## src/rtl/ram_arbiter_if.sv

```systemverilog
// Bundle between two requesters, the shared bus/RAM and the arbiter.
// The arbiter uses the slave view; whoever drives requests uses the master view.
interface ram_arbiter_if #(
  parameter int DATA_WIDTH = 8,
  parameter int ADDR_WIDTH = 8
);
  logic [1:0]            i_REQ;
  logic [1:0]            i_WE;
  logic [ADDR_WIDTH-1:0] i_ADDR0;
  logic [ADDR_WIDTH-1:0] i_ADDR1;
  logic [DATA_WIDTH-1:0] i_WDATA0;
  logic [DATA_WIDTH-1:0] i_WDATA1;
  logic [DATA_WIDTH-1:0] i_BUS;

  logic [1:0]            o_GRANT;
  logic [1:0]            o_ACK;
  logic [DATA_WIDTH-1:0] o_RDATA;
  logic                  o_BUSY;
  logic [ADDR_WIDTH-1:0] o_MAR_DATA;
  logic                  o_RAM_READ_BUS;
  logic                  o_RAM_WRITE_BUS;
  logic                  o_BUS_DRIVE;
  logic [DATA_WIDTH-1:0] o_BUS_DATA;

  modport slave (
    input  i_REQ, i_WE, i_ADDR0, i_ADDR1, i_WDATA0, i_WDATA1, i_BUS,
    output o_GRANT, o_ACK, o_RDATA, o_BUSY, o_MAR_DATA,
           o_RAM_READ_BUS, o_RAM_WRITE_BUS, o_BUS_DRIVE, o_BUS_DATA
  );

  modport master (
    output i_REQ, i_WE, i_ADDR0, i_ADDR1, i_WDATA0, i_WDATA1, i_BUS,
    input  o_GRANT, o_ACK, o_RDATA, o_BUSY, o_MAR_DATA,
           o_RAM_READ_BUS, o_RAM_WRITE_BUS, o_BUS_DRIVE, o_BUS_DATA
  );
endinterface

```

## src/rtl/ram_arbiter.sv

```systemverilog
// Two-requester RAM arbiter. Each transaction walks IDLE -> ADDR -> XFER -> DONE,
// ties alternate round-robin, and every output comes straight from a flop.
module ram_arbiter #(
  parameter int DATA_WIDTH = 8,
  parameter int ADDR_WIDTH = 8
) (
  input logic           i_CLOCK,
  input logic           i_RESET_N,
  ram_arbiter_if.slave  bus
);

  localparam logic [1:0] S_IDLE = 2'd0;
  localparam logic [1:0] S_ADDR = 2'd1;
  localparam logic [1:0] S_XFER = 2'd2;
  localparam logic [1:0] S_DONE = 2'd3;

  logic [1:0]            state_q,       state_d;
  logic                  lastOwner_q,   lastOwner_d;
  logic                  we_q,          we_d;
  logic [DATA_WIDTH-1:0] wdata_q,       wdata_d;
  logic [1:0]            grant_q,       grant_d;
  logic [1:0]            ack_q,         ack_d;
  logic                  busy_q,        busy_d;
  logic [ADDR_WIDTH-1:0] mar_q,         mar_d;
  logic [DATA_WIDTH-1:0] rdata_q,       rdata_d;
  logic                  ramReadBus_q,  ramReadBus_d;
  logic                  ramWriteBus_q, ramWriteBus_d;
  logic                  busDrive_q,    busDrive_d;
  logic [DATA_WIDTH-1:0] busData_q,     busData_d;
  logic                  nextOwner;

  // Requester 1 wins when it asks alone, or on a tie when requester 0 went last.
  assign nextOwner = bus.i_REQ[1] && (!bus.i_REQ[0] || (lastOwner_q == 1'b0));

  // Next-state and next-output logic; strobes and ack default low so each lasts one cycle.
  always_comb begin
    state_d       = state_q;
    lastOwner_d   = lastOwner_q;
    we_d          = we_q;
    wdata_d       = wdata_q;
    grant_d       = grant_q;
    ack_d         = 2'b00;
    busy_d        = busy_q;
    mar_d         = mar_q;
    rdata_d       = rdata_q;
    ramReadBus_d  = 1'b0;
    ramWriteBus_d = 1'b0;
    busDrive_d    = 1'b0;
    busData_d     = '0;
    case (state_q)
      S_IDLE: begin
        if (|bus.i_REQ) begin
          lastOwner_d = nextOwner;
          we_d        = bus.i_WE[nextOwner];
          mar_d       = nextOwner ? bus.i_ADDR1  : bus.i_ADDR0;
          wdata_d     = nextOwner ? bus.i_WDATA1 : bus.i_WDATA0;
          grant_d     = nextOwner ? 2'b10 : 2'b01;
          busy_d      = 1'b1;
          state_d     = S_ADDR;
        end
      end
      S_ADDR: begin
        state_d = S_XFER;
        if (we_q) begin
          ramReadBus_d = 1'b1;
          busDrive_d   = 1'b1;
          busData_d    = wdata_q;
        end else begin
          ramWriteBus_d = 1'b1;
        end
      end
      S_XFER: begin
        state_d = S_DONE;
        ack_d   = grant_q;
        if (!we_q) begin
          rdata_d = bus.i_BUS;
        end
      end
      default: begin
        state_d = S_IDLE;
        grant_d = 2'b00;
        busy_d  = 1'b0;
      end
    endcase
  end

  // State and output registers; reset clears everything and makes requester 0 win the first tie.
  always_ff @(posedge i_CLOCK or negedge i_RESET_N) begin
    if (!i_RESET_N) begin
      state_q       <= S_IDLE;
      lastOwner_q   <= 1'b1;
      we_q          <= 1'b0;
      wdata_q       <= '0;
      grant_q       <= 2'b00;
      ack_q         <= 2'b00;
      busy_q        <= 1'b0;
      mar_q         <= '0;
      rdata_q       <= '0;
      ramReadBus_q  <= 1'b0;
      ramWriteBus_q <= 1'b0;
      busDrive_q    <= 1'b0;
      busData_q     <= '0;
    end else begin
      state_q       <= state_d;
      lastOwner_q   <= lastOwner_d;
      we_q          <= we_d;
      wdata_q       <= wdata_d;
      grant_q       <= grant_d;
      ack_q         <= ack_d;
      busy_q        <= busy_d;
      mar_q         <= mar_d;
      rdata_q       <= rdata_d;
      ramReadBus_q  <= ramReadBus_d;
      ramWriteBus_q <= ramWriteBus_d;
      busDrive_q    <= busDrive_d;
      busData_q     <= busData_d;
    end
  end

  assign bus.o_GRANT         = grant_q;
  assign bus.o_ACK           = ack_q;
  assign bus.o_RDATA         = rdata_q;
  assign bus.o_BUSY          = busy_q;
  assign bus.o_MAR_DATA      = mar_q;
  assign bus.o_RAM_READ_BUS  = ramReadBus_q;
  assign bus.o_RAM_WRITE_BUS = ramWriteBus_q;
  assign bus.o_BUS_DRIVE     = busDrive_q;
  assign bus.o_BUS_DATA      = busData_q;

endmodule

```

## src/flat_wrapper.sv

```systemverilog
// flat-port wrapper written by rule: the top's interface ports become plain ports
module ram_arbiter_flat 
#(
  parameter int DATA_WIDTH = 8,
  parameter int ADDR_WIDTH = 8
)
  (i_CLOCK, i_RESET_N, bus_i_REQ, bus_i_WE, bus_i_ADDR0, bus_i_ADDR1, bus_i_WDATA0, bus_i_WDATA1, bus_i_BUS, bus_o_GRANT, bus_o_ACK, bus_o_RDATA, bus_o_BUSY, bus_o_MAR_DATA, bus_o_RAM_READ_BUS, bus_o_RAM_WRITE_BUS, bus_o_BUS_DRIVE, bus_o_BUS_DATA);
  ram_arbiter_if #(.DATA_WIDTH(DATA_WIDTH), .ADDR_WIDTH(ADDR_WIDTH)) bus_i ();
  input logic i_CLOCK;
  input logic i_RESET_N;
  input wire logic [$bits(bus_i.i_REQ)-1:0] bus_i_REQ;
  input wire logic [$bits(bus_i.i_WE)-1:0] bus_i_WE;
  input wire logic [$bits(bus_i.i_ADDR0)-1:0] bus_i_ADDR0;
  input wire logic [$bits(bus_i.i_ADDR1)-1:0] bus_i_ADDR1;
  input wire logic [$bits(bus_i.i_WDATA0)-1:0] bus_i_WDATA0;
  input wire logic [$bits(bus_i.i_WDATA1)-1:0] bus_i_WDATA1;
  input wire logic [$bits(bus_i.i_BUS)-1:0] bus_i_BUS;
  output wire logic [$bits(bus_i.o_GRANT)-1:0] bus_o_GRANT;
  output wire logic [$bits(bus_i.o_ACK)-1:0] bus_o_ACK;
  output wire logic [$bits(bus_i.o_RDATA)-1:0] bus_o_RDATA;
  output wire logic [$bits(bus_i.o_BUSY)-1:0] bus_o_BUSY;
  output wire logic [$bits(bus_i.o_MAR_DATA)-1:0] bus_o_MAR_DATA;
  output wire logic [$bits(bus_i.o_RAM_READ_BUS)-1:0] bus_o_RAM_READ_BUS;
  output wire logic [$bits(bus_i.o_RAM_WRITE_BUS)-1:0] bus_o_RAM_WRITE_BUS;
  output wire logic [$bits(bus_i.o_BUS_DRIVE)-1:0] bus_o_BUS_DRIVE;
  output wire logic [$bits(bus_i.o_BUS_DATA)-1:0] bus_o_BUS_DATA;
  assign bus_i.i_REQ = bus_i_REQ;
  assign bus_i.i_WE = bus_i_WE;
  assign bus_i.i_ADDR0 = bus_i_ADDR0;
  assign bus_i.i_ADDR1 = bus_i_ADDR1;
  assign bus_i.i_WDATA0 = bus_i_WDATA0;
  assign bus_i.i_WDATA1 = bus_i_WDATA1;
  assign bus_i.i_BUS = bus_i_BUS;
  assign bus_o_GRANT = bus_i.o_GRANT;
  assign bus_o_ACK = bus_i.o_ACK;
  assign bus_o_RDATA = bus_i.o_RDATA;
  assign bus_o_BUSY = bus_i.o_BUSY;
  assign bus_o_MAR_DATA = bus_i.o_MAR_DATA;
  assign bus_o_RAM_READ_BUS = bus_i.o_RAM_READ_BUS;
  assign bus_o_RAM_WRITE_BUS = bus_i.o_RAM_WRITE_BUS;
  assign bus_o_BUS_DRIVE = bus_i.o_BUS_DRIVE;
  assign bus_o_BUS_DATA = bus_i.o_BUS_DATA;
  ram_arbiter #(.DATA_WIDTH(DATA_WIDTH), .ADDR_WIDTH(ADDR_WIDTH)) u_core (.i_CLOCK(i_CLOCK), .i_RESET_N(i_RESET_N), .bus(bus_i));
endmodule
```

## config.mk

```make
export PLATFORM = ihp-sg13g2
export DESIGN_NAME = ram_arbiter_flat
export DESIGN_NICKNAME = d
export VERILOG_FILES = /design/src/rtl/ram_arbiter_if.sv /design/src/rtl/ram_arbiter.sv /design/src/flat_wrapper.sv
export SDC_FILE = /design/constraint.sdc
export NUM_CORES = 1
export LEC_CHECK = 0
export BUFFER_PORTS_ARGS = -buffer_cell sg13g2_buf_2
export CAP_MARGIN = 20
export CORE_AREA = 24 24 100 133
export DETAILED_ROUTE_END_ITERATION = 10
export DIE_AREA = 0 0 124 157
export PLACE_DENSITY_LB_ADDON = 0.15
export REMOVE_ABC_BUFFERS = 1
export SYNTH_ARGS = -nofsm -noshare
export SYNTH_HDL_FRONTEND = slang
export SYNTH_SLANG_ARGS = --single-unit
```

## constraint.sdc

```tcl
create_clock -name i_CLOCK -period 0.9 [get_ports i_CLOCK]
set_clock_uncertainty 0.2 [all_clocks]
set_input_delay 0.045 -clock i_CLOCK [delete_from_list [all_inputs] [get_ports i_CLOCK]]
set_output_delay 0.045 -clock i_CLOCK [all_outputs]
set_load 0.01 [all_outputs]
```

* Word level (Yosys, flattened, before mapping)
Index checks and enable logic that the tools add are counted.
** Word-level totals
- Output and inout bits :: 32
- Memories :: 0
- Logic and storage cells :: 46
- Input bits :: 46
- Latch bits :: 0
- Memory bits (read-only) :: 0
- Memory bits (writable) :: 0
- Register bits after elaboration :: 43
** Operators by class
- Multiplexer cells :: 18
- Reductions and logical operators :: 9
- Order comparisons :: 1
- Multipliers :: 0
- Bitwise operators :: 3
- Shift-type cells :: 0
- Equal/unequal tests :: 3
- Div/mod/pow operators :: 0
- Add/sub/neg operators :: 0
** Operators with widths (number)
- 2-to-1 mux 8 bit :: 4
- 2-to-1 mux 2 bit :: 4
- 2-to-1 mux 1 bit :: 7
- case mux 2 bit (3 select lines) :: 1
- AND reduction 2 bit :: 3
- case mux 2 bit (2 select lines) :: 1
- OR reduction 2 bit :: 2
- NOT 1 bit :: 3
- equality test 2 x 1 -> 1 bit, second input constant :: 1
- equality test 2 bit, second input constant :: 1
- zero test 2 bit :: 1
- < comparator 1 x 2 -> 1 bit, second input constant :: 1
- != test 2 x 1 -> 1 bit, second input constant :: 1
- case mux 1 bit (2 select lines) :: 1
- logical AND 1 bit :: 1
- zero test 1 bit :: 1
- logical OR 1 bit :: 1

* Depth between registers and ports, before layout
Gate-level depths: netlist of the first run.
- Word-level depth :: 6
- Depth in mapped cells :: 5
- Depth with buffers taken out :: 3

* Worst setup path after synthesis of the first run
Ideal clock, no wire load.
- Path type :: register -> register
- From :: register u_core.state_q[1]
- To :: register u_core.rdata_q[0], in the netlist u_core.bus.o_RDATA[0]
- Setup time :: 0.122 ns
- Clock period less this slack :: 1.015 ns
- Cell stages (with the launch flop) :: 5
- Required time :: 0.578 ns
- Arrival :: 0.693 ns
- Path slack :: -0.115 ns
- Buffers on the path :: 1
- Cell sequence :: dfrbpq_1 nor2b_2 nor2b_2 buf_8 mux2_1
** On the way
- Longest elaborated chain between the ends :: 2
** Ends and longest elaborated chain
- start, declared :: line ram_arbiter.sv:17 : logic [1:0] state_q, state_d;
- start signal, assigned :: line ram_arbiter.sv:104 : state_q <= state_d;
- equality test 2 bit :: line ram_arbiter.sv:50 : case (state_q)
- AND reduction 2 bit (no line)
- end signal, assigned :: line ram_arbiter.sv:112 : rdata_q <= rdata_d;
- end, declared :: line ram_arbiter.sv:25 : logic [DATA_WIDTH-1:0] rdata_q, rdata_d;
Every way passes these cells.
A chain may end at the register's enable or synchronous reset.

* Worst setup path in the final report of the first run
- From :: register u_core.state_q[1]
- To :: register u_core.rdata_q[7], in the netlist u_core.bus.o_RDATA[7]
The elaborated chain is that of the path after synthesis.

==> impl_summary.md, run 1 <==
Run status
The run finished, with violations left. The final reports fail on hold timing, setup timing.

GRT
The initial antenna violation count is 0. The largest net degree at the start of global routing is 9. Global routing finished with a remaining overflow of 0. The first global-routing pass estimated 13,200 µm of wire. For this run, the total global-route usage over all layers was measured as around 6.3%.

The number of global-route vias before repair is between 1,500 and 2,000.

Power and ir drop
The power density over the cells is 1320 nW/µm². IR analysis of the VDD net gives a maximum drop of between 15 and 20 mV. Summed over all cells, the static leakage comes to just over 200 nW.

Worst setup path
Along the worst path, the maximum fanout reaches 8. The capture point of the worst reg-to-reg path is u_core.bus.o_RDATA[7]$_DFFE_PN0P_. For the worst flop-to-flop path, the logic depth is 4. The category of cells accounting for the largest share of critical-path delay is simple AND/OR/NAND/NOR gates.

The critical path goes through nor2b_2, nor2b_2, buf_8, mux2_1. The most frequent cell on the critical path is nor2b_2. The setup check on the worst reg-to-reg path leaves a slack of -0.12 ns. The endpoint kind of the worst setup timing path is a flop. The worst register-to-register path begins at u_core.state_q[1]$_DFFE_PN0P_. On the worst path, the slowest cell contributes a delay of about 0.21 ns. The number of buffers and inverters on the critical path is 1. The element type at the critical path start is a flop. The critical path in this run is classified as reg2reg. At the worst endpoint, the required time is between 0.8 and 0.9 ns. The slowest stage of the critical path belongs to the cell dfrbpq_2. For the worst setup path, the data arrival time is ~0.93 ns.

Timing
The number of failing hold endpoints at the final stage is 5. Timing would allow up to 983 MHz. The post-layout minimum cycle time is between 1 and 1.5 ns.

The actual transition at the worst max-transition pin is between 0.1 and 0.15 ns. The tightest hold path in the finished design has a slack of -0.0360 ns. The period utilization is 113%. The tightest slew margin relative to the limit is 94.9%. Setup repair after global routing could not meet its margin everywhere.

The slack of the critical path is -0.118 ns. The final number of setup-violating endpoints is 35. The number of pins with negative max-slew slack in the final report was 0. The summed negative setup slack over all endpoints is -2.82 ns. The max-fanout violation count was 0.

Drt
The first detailed-routing pass ran for 4 iterations. The initial detailed-routing violation count is roughly 110. The ratio of routed vias to standard cells is 5.63. The post-detailed-route DRC marker count is 0. After detailed routing, the average wire length per cell comes to 25.4 µm. The number of nets with antenna violations after detailed routing is 0.

The routed layout has ~1,900 vias. After detailed routing, the total wire length is 8700 µm.

Placed design
The worst slack after detailed placement is -0.140 ns. The count of port buffers added during placement is between 70 and 80. The placed instance count is about 280. The detailed placement HPWL is roughly 6300 µm. The routability congestion estimate from global placement is 0.546.

Clocking
The number of hold-repair buffers added at the cts stage is 46. The count of clock tree sinks is 43. TritonCTS built the clock tree. For the worst-skew pair, the clock arrives at the later sink with an insertion delay of between 0.2 and 0.25 ns. The number of buffers on the longest clock path is 2. The clock transition time at the flip-flop clock pins of the worst setup and hold paths is about 0.050 ns. The total clock buffers created by CTS is 9. The H-tree level count is 3. The tree is rooted in a buf_4.

Yosys
The portion of the post-synthesis area used by sequential elements is 59.7%. The instance count of the mapped netlist is 173. The average instance area after synthesis is ~20 µm². The number of synthesis warnings is 1.

After synthesis, the netlist uses 20 different library cells. The number of synthesized register bits is 43. In the post-synthesis netlist, the biggest area contributors are dfrbpq_1, nand4_1, o21ai_1, nand3_1, mux2_1. The leading area contributor after synthesis is dfrbpq_1. The top-area cell type share of the netlist area is ~60%. The cell area after synthesis is around 3500 µm².

Floorplan
The floorplan step defined a core boundary enclosing about 8000 µm². The die span in x is between 100 and 150 µm. The initial cell density of the core is 44.0%. For this design the top-level I/O count stands at 78. The vertical die dimension is roughly 160 µm. The die area is a little under 20,000 µm². The placement row count is 28. The number of well taps is 0.

Min path
Counting instances, the worst hold path has a depth of 4. The min-delay analysis places its worst path in the category in2reg. The hold path endpoint is u_core.bus.o_MAR_DATA[1]$_DFFE_PN0P_. The worst hold path begins at bus_i_REQ[0].

Layout
For this run, the share of the core covered by cells in the final layout is around 70%. The area growth from synthesis to layout is 58.7%. The library cell used most frequently in the layout, excluding fill and tap cells, is buf_2. The number of nets at the end of the flow is just under 400. The layout has 358 filler cells.

The final standard cell count with taps included and fillers excluded is between 300 and 400. The share of post-route cells with drive strength above 1 is 37.3%. The number of antenna diodes in the final layout is 0.

The library cells used most frequently in the layout, excluding fill and tap cells, are buf_2, dlygate4sd3_1, dfrbpq_1.

Flow run
The tool flagged a number of max-cap violations equal to 0.
cells in the mapped netlist (all sizes together):
cell type   n
buf        18
nand2       3
nor2b       4
nand2b      1
and2       12
nand3      19
nor2        2
or2         2
dfrbpq     43
inv         4
nand4      34
o21ai      22
mux2        8
a21oi       1
area by class of cell:
cell class,instances,area (µm²),share of cell area (%)
multi-input cells,108,1130,20.2
flip-flops and latches,43,2110,37.7
clock inverters,5,27.2,0.486
clock buffers,9,131,2.33
repair buffers,174,2180,38.9
inverters,4,21.8,0.389
state kept, by name (all words and copies together), names as in the netlist, 2 cells and up:
signal	count
u_core.bus.o_ACK	2
u_core.bus.o_BUS_DATA	8
u_core.bus.o_GRANT	2
u_core.bus.o_MAR_DATA	8
u_core.bus.o_RDATA	8
u_core.state_q	2
u_core.wdata_q	8
worst max-delay path by stage:
stage,start,to,slack (ns),cells past startpoint
floorplan,u_core.state_q[0]$_DFFE_PN0P_,u_core.lastOwner_q$_DFFE_PN1P_,-0.64,3
global placement,u_core.lastOwner_q$_DFFE_PN1P_,u_core.wdata_q[2]$_DFFE_PN0P_,-0.13,4
detailed placement,u_core.state_q[1]$_DFFE_PN0P_,u_core.bus.o_RDATA[3]$_DFFE_PN0P_,-0.14,4
CTS,u_core.state_q[1]$_DFFE_PN0P_,u_core.bus.o_RDATA[7]$_DFFE_PN0P_,-0.11,4
global route,u_core.state_q[0]$_DFFE_PN0P_,u_core.wdata_q[5]$_DFFE_PN0P_,-0.16,4
finish,u_core.state_q[1]$_DFFE_PN0P_,u_core.bus.o_RDATA[7]$_DFFE_PN0P_,-0.12,4
worst register-to-register path: cells and delay by family, from the launching register on:
kind | cells | stage delay [ns]
DFF | 1 | 0.21
and+or+nand+nor | 2 | 0.23
buffers and inverters | 1 | 0.10
muxes | 1 | 0.16
cell families (layout without fill, tap and decap cells):
group           count (synthesis)  after routing  share of synthesized area [%]
simple gates                   77             77                           21.8
buf+inv                        22            192                           8.53
compound gates                 23             23                           5.91
flops                          43             43                           59.7
mux                             8              8                           4.11
routing by layer:
metal	up-vias	global-route usage, %	routed length (µm)
Metal1	1001	-	-
Metal5	-	0	0
Metal2	886	17.3	4820
Metal4	0	0	246
Metal3	45	9.01	3630
power breakdown:
part	internal, mW	total, mW	switching, mW
clock	0.384	0.802	0.418
combinational	1.55	2.67	1.12
sequential	3.67	3.92	0.255
total	5.60	7.39	1.79
what timing repair did:
action | in CTS | in global routing
setup buffers | 4 | 5
pin swaps | 18 | 24
gates cloned | 0 | 0
endpoints found under the hold margin | 43 | 7
setup endpoints to repair | 37 | 40
gates resized for setup | 9 | 5
stage by stage:
stage	hold WS (ns)	instance area (µm²)	total power, mW
2_1_floorplan	-0.0580	3250	4.91
3_3_place_gp	0.0341	4560	6.23
3_5_place_dp	0.0362	4560	6.27
4_1_cts	-0.0212	5540	7.33
5_1_grt	-0.0264	5600	7.80
6_report	-0.0360	5600	7.39
(Power assumes the default switching activity.)
==> run 2: changes to the inputs <==
- CORE_AREA: 24 24 100 133 -> 24 24 119 113
- DIE_AREA: 0 0 124 157 -> 0 0 143 137
==> impl_summary.md, run 2 (same netlist as run 1, synthesis figures left out) <==
Drt
Detailed routing inserted a total of roughly 1,900 vias. Wire segments on Metal3 add up to 3950 µm in the final route. The first detailed-routing pass took 4 iterations.

After detailed routing, the Metal4 layer carries 372 µm of wire. The ratio of routed vias to standard cells is approximately 5.7. The total detailed-routing wirelength is a little over 9000 µm. In the routed design, unresolved DRC markers number 0. The wire length per cell is 27.3 µm. The number of nets with antenna violations after detailed routing is 0. The initial detailed-routing violation count is 113. The highest metal layer used by the detailed router is Metal5. The Metal2 layer wirelength in the final routing is between 4000 and 5000 µm.

Worst setup path
The endpoint kind of the worst setup timing path is a flop. The data arrival time of the critical path is 0.92 ns. The worst-path cell with the longest stage delay is dfrbpq_2. At the worst endpoint, the required time is around 0.80 ns. STA classifies the critical path startpoint as a flop. Traced cell by cell, the critical path runs through or2_2, buf_8, o21ai_1, nand3_1. The startpoint-to-endpoint class of the critical path is reg2reg.

The maximum cell stage delay along the critical path is approximately 0.21 ns. The maximum fanout count along the critical path is 8.

Power and ir drop
The peak supply drop is about 12 mV. The static leakage is 201 nW. In this run the power density over the cells is ~1400 nW/µm².

Layout
Registers take 2110 µm². The finished layout holds roughly 340 standard cells, fillers aside. In the layout the commonest cells are buf_2, dlygate4sd3_1, dfrbpq_1.

After filler insertion, the fill cell instance count of the layout stands at 350. The repair_antennas step left the layout with diodes totalling 0. Compared with the post-synthesis result, the final layout area differs by 56.2%. In the final layout, the share of cells above drive strength 1 is a little under two fifths. The most frequent standard cell in the layout excluding fill and tap cells is buf_2. The multi-input combinational cell area is between 1000 and 1500 µm². For this run, the post-layout net count is 382.

Clocking
The number of buffers on the longest clock path is 2. The tree is rooted in a buf_4. For the worst-skew pair, the clock arrives at the later sink with an insertion delay of 0.23 ns. The clock tree from TritonCTS is built. The clock transition time at the flip-flop clock pins of the worst setup and hold paths is ~0.050 ns.

The number of hold-repair buffers added at the cts stage is between 40 and 50. The H-tree was split into 3 levels. The total clock buffers created by CTS is 9. The count of clock tree sinks is 43.

GRT
The global-route congestion overflow total is 0. The aggregate global-route resource usage is 6.60%. The number of global-route vias before repair is a little over 2,000. Entering global routing, the biggest net connects 9 pins.

The initial antenna violation count is 0. The wire length of the first global-routing pass is roughly 14,000 µm.

Run status
The flow ran to the end, but the final reports show violations. The checks that failed: hold timing, setup timing.

Floorplan
The initial cell density of the core is roughly 45%. The core area is around 7900 µm². For this floorplan the total number of well-tap instances is 0. The vertical die dimension is roughly 140 µm. 78 I/O pins were placed. The floorplan has 22 rows.

The die area is 19,600 µm². The die span in x is approximately 140 µm.

Placed design
Detailed placement finished with a half-perimeter wire length of about 6500 µm. Routability-driven placement finished with a final weighted congestion of approximately 0.52. The count of buffers added on input and output ports is 77.

The worst slack after detailed placement is -0.265 ns. In this run, placement finished with an instance count of about 280.

Timing
The maximum clock frequency is between 900 and 1000 MHz. The final number of setup-violating endpoints is 36. The number of pins with negative max-slew slack in the final report is 0. In the post-route analysis, the smallest setup slack over all paths is -0.119 ns. The actual transition at the worst max-transition pin is around 0.25 ns.

Setup repair after global routing could not meet its margin everywhere. The tightest slew margin relative to the limit is 90.1%. The number of failing hold endpoints at the final stage was 10. The max-fanout violation count is 0.

After layout, the minimum clock period comes to a little over 1 ns. The worst hold margin is -0.0286 ns. The worst path uses 113% of the clock period.

Flow run
Max-cap violations in this run came to 0.

Min path
The kind of path behind the tightest hold check is in2reg.
-- run 2: cell types whose count changed in the layout (fill, tap and decap cells not counted) --
cell	delta
buf_4	-3
buf_8	-7
buf_2	+6
buf_1	-1
dfrbpq_2	-1
dlygate4sd2_1	-1
buf_16	+2
dfrbpq_1	+1
-- run 2: through the flow --
step / TNS (ns) / utilization, % / instance area, µm² / total power, mW / hold WS, ns
2_1_floorplan: -14.01 / - / 3250 / 4.91 / -0.0580
3_3_place_gp: -2.74 / 56.6 / 4450 / 6.20 / 0.0312
3_5_place_dp: -4.62 / 56.8 / 4470 / 6.25 / 0.0307
4_1_cts: -2.98 / 69.9 / 5490 / 7.48 / -0.0494
5_1_grt: -4.64 / 70.1 / 5520 / 7.89 / -0.0332
6_report: -3.03 / 70.1 / 5520 / 7.48 / -0.0286
-- run 2: metal layers --
layer / track usage, % / vias to the layer above
Metal1: - / 994
Metal2: 15.9 / 872
Metal3: 10.4 / 52
Metal4: 0.637 / 5
Metal5: 0 / -
-- run 2: path summary, 6_finish.rpt --
path,from,slack (ns),cells past startpoint,end
max reg2reg,u_core.state_q[1]$_DFFE_PN0P_,-0.12,4,u_core.wdata_q[5]$_DFFE_PN0P_
min in group asynchronous,i_RESET_N,0.16,2,u_core.bus.o_GRANT[0]$_DFFE_PN0P_
max,u_core.state_q[1]$_DFFE_PN0P_,-0.12,4,u_core.wdata_q[5]$_DFFE_PN0P_
min reg2reg,u_core.wdata_q[7]$_DFFE_PN0P_,0.08,1,u_core.bus.o_BUS_DATA[7]$_DFF_PN0_
max in group asynchronous,i_RESET_N,0.03,3,u_core.bus.o_BUSY$_DFFE_PN0P_
min,bus_i_REQ[1],-0.03,4,u_core.bus.o_GRANT[0]$_DFFE_PN0P_
-- run 2: critical path: cells and delay by family (launching register included) --
kind	cells	cell delay, ns
flip-flops	1	0.21
AO/OA/AOI/OAI	1	0.10
buffers and inverters	1	0.10
AND/OR/NAND/NOR	2	0.28
-- run 2: area by class of cell --
class,count,area share [%]
Inverter,4,0.395
Clock buffer,9,2.37
Sequential cell,43,38.3
Clock inverter,5,0.493
Timing Repair Buffer,170,37.9
Multi-Input combinational cell,108,20.6
-- run 2: timing repair --
item	CTS	global route
cloned	0	0
pin swaps	40	16
resized for setup	18	2
endpoints found under the setup margin	38	38
hold endpoints to repair	30	8
setup buffers	3	2
-- run 2: where the power goes --
| group | switching (mW) | internal (mW) |
|---|---|---|
| logic | 1.15 | 1.61 |
| registers | 0.252 | 3.66 |
| clock network | 0.425 | 0.384 |
| total | 1.83 | 5.65 |
==> run 3: changes to the inputs <==
- CORE_AREA: 24 24 119 113 -> 24 24 114 117
- DIE_AREA: 0 0 143 137 -> 0 0 138 141
- PLACE_DENSITY: default -> 0.85
- PLACE_DENSITY_LB_ADDON: 0.15 -> default
==> impl_summary.md, run 3 (same netlist as run 1, synthesis figures left out) <==
Drt
The detailed router placed between 1,500 and 2,000 vias in this run. Summed over all nets, wire length on Metal4 after detailed routing comes to approximately 760 µm. The ratio of routed vias to standard cells is between 5 and 6.

The first-pass iteration count of the detailed router is 4. The first routing iteration left about 130 violations. In the final routing, the length of wire on Metal2 measures roughly 5700 µm. For this block, the routed nets add up to approximately 10,000 µm of wire. The routed wire length on Metal3 is approximately 3800 µm. Once detail routing completed, the nets flagged for antenna violations numbered 0. In the routed design, unresolved DRC markers number 0. Dividing the detail-routed wire length by the instance count gives approximately 30 µm.

Worst setup path
Walking the worst path, the cells encountered are buf_2, nor2b_2, nor2b_2, buf_8, mux2_1. In this run the worst setup path begins at u_core.state_q[0]$_DFFE_PN0P_. The startpoint of the most critical register-to-register path is u_core.state_q[0]$_DFFE_PN0P_. Data on the critical path is required at its endpoint by a little over 0.8 ns. The element type at the critical path start is a flop. The startpoint-to-endpoint class of the critical path is reg2reg. The most frequent cell on the critical path is nor2b_2. The worst setup path is captured at a flop. The largest individual stage delay along the critical path comes from the cell dfrbpq_2. Data arrives at the worst endpoint at around 0.99 ns.

In this run the worst path has a maximum fanout of 8. The maximum cell stage delay along the critical path is 0.21 ns.

Layout
The sequential cells in the finished layout cover a total of 2110 µm². The multi-input combinational cell area is around 1100 µm². The fill cell instance count of the final layout is 333. Leaving out fill and tap cells, the most frequent cell in the layout is buf_2.

After the flow finishes, the layout carries non-filler instances totaling 341. The area growth from synthesis to layout is 58.0%. The share of post-route cells with drive strength above 1 is roughly 37%. In the layout the commonest cells are buf_2, dlygate4sd3_1, dfrbpq_1.

The number of nets at the end of the flow is 384. The finished cells cover 5580 µm². The antenna cell count is 0.

Min path
The startpoint of the most critical hold path is bus_i_REQ[1]. The kind of path behind the tightest hold check is in2reg.

Clocking
The clock transition time at the flip-flop clock pins of the worst setup and hold paths is 0.04 ns. TritonCTS created 9 clock buffers. TritonCTS built the clock tree. The number of hold-repair buffers added at the cts stage is between 40 and 50.

The clock passes through at most 2 buffers. The count of clock tree sinks is between 40 and 50. The cell sitting at the root of the clock tree is a buf_4. The H-tree generated during clock tree synthesis spans 3 levels.

The insertion delay of the later-clocked pin in the worst-skew pair is 0.23 ns.

Timing
Setup violations remaining at the end of the flow were counted as 39. The number of failing hold endpoints at the final stage is 6. The slack of the critical path is -0.178 ns.

The max-fanout violation count was 0. Setup repair after global routing could not meet its margin everywhere. The period utilization is 120%. The number of pins with negative max-slew slack in the final report is 0. Derived from the worst setup path, the maximum achievable clock frequency is approximately 930 MHz. Counting I/O delays and the setup requirement, the final critical path takes 1.08 ns. In this run the tightest slew margin relative to its limit is 93.0%.

The actual transition at the worst max-transition pin is roughly 0.17 ns. Final hold analysis gives a worst-case slack of -0.0183 ns.

Placed design
The count of port buffers added during placement is 77. In this run, placement finished with an instance count of 275. The worst slack after detailed placement is -0.160 ns. Once placement finished, the instance area stood at around 4500 µm². Summed over all nets, the half-perimeter wirelength after detailed placement is 6780 µm. The routability congestion estimate from global placement is 0.528.

Power and ir drop
The design draws ~7.7 mW. Across the VDD grid, the largest voltage drop is 16.0 mV. The static leakage is around 200 nW.

The power density over the cells is 1380 nW/µm².

Floorplan
The placement row count is 23. The initial cell density of the core is between 40% and 50%. The die span in x is 138 µm. The core area is between 7000 and 8000 µm². The die covers 19,500 µm².

The number of well taps is 0. The vertical die dimension is approximately 140 µm. The number of I/O pins is about 80.

GRT
The wire length of the first global-routing pass is about 15,000 µm. The largest net degree at the start of global routing is 9. The number of global-route vias before repair is 2,024. The global-route congestion overflow total is 0. Across every metal layer, demand over resource in global routing totals 7.15%. The initial antenna violation count is 0.

Run status
The checks that failed: hold timing, setup timing. The flow ran to the end, but the final reports show violations.

Flow run
Max-cap violations in this run came to 0.
run 3: changes by cell type in the layout (fill, tap and decap cells not counted), sizes merged:
| cell | before | now |
|---|---|---|
| buf | 134 | 136 |
run 3: power by group:
group / internal (mW) / switching [mW]
logic: 1.67 / 1.27
clock network: 0.384 / 0.423
registers: 3.67 / 0.279
total: 5.72 / 1.97
run 3: final timing paths:
check | endpoint | slack (ns) | cells after the start
setup / recovery | u_core.bus.o_RDATA[7]$_DFFE_PN0P_ | -0.18 | 5
hold / removal | u_core.bus.o_GRANT[0]$_DFFE_PN0P_ | -0.02 | 4
setup reg to reg | u_core.bus.o_RDATA[7]$_DFFE_PN0P_ | -0.18 | 5
hold reg to reg | u_core.bus.o_BUS_DATA[2]$_DFF_PN0_ | 0.08 | 1
max in group asynchronous | u_core.bus.o_ACK[1]$_DFF_PN0_ | 0.03 | 4
min in group asynchronous | u_core.wdata_q[3]$_DFFE_PN0P_ | 0.25 | 2
run 3: metrics by stage:
stage | TNS (ns) | utilization (%) | hold WS [ns]
after floorplan | -14.01 | - | -0.0580
after global placement | -2.67 | 57.6 | 0.0344
after detailed placement | -3.73 | 57.6 | 0.0367
after CTS | -3.12 | 70.7 | -0.0453
after global routing | -6.39 | 71.5 | -0.0395
final | -4.80 | 71.5 | -0.0183
run 3: what timing repair did:
action | CTS | global route
endpoints found under the hold margin | 44 | 5
setup buffers | 5 | 4
gates resized for setup | 12 | 7
pin swaps | 37 | 28
endpoints found under the setup margin | 36 | 42
run 3: critical path: cells and delay by family (launching register included):
family / cells / cell delay [ns]
muxes: 1 / 0.16
buffers and inverters: 2 / 0.19
DFF: 1 / 0.21
and+or+nand+nor: 2 / 0.20
run 3: layout make-up:
class                      instances  area share, %
clock inverter                     5          0.488
clock buffer                       9           2.34
timing repair buffer             172           38.6
sequential                        43           37.9
multi-input combinational        108           20.3
inverter                           4          0.390
run 3: layer usage:
metal	part of all wire, %	up-vias	track usage (%)
Metal4	7.5	0	0.599
Metal3	37	86	9.00
Metal2	55	915	20.6
Metal1	-	998	-
Metal5	0	-	0
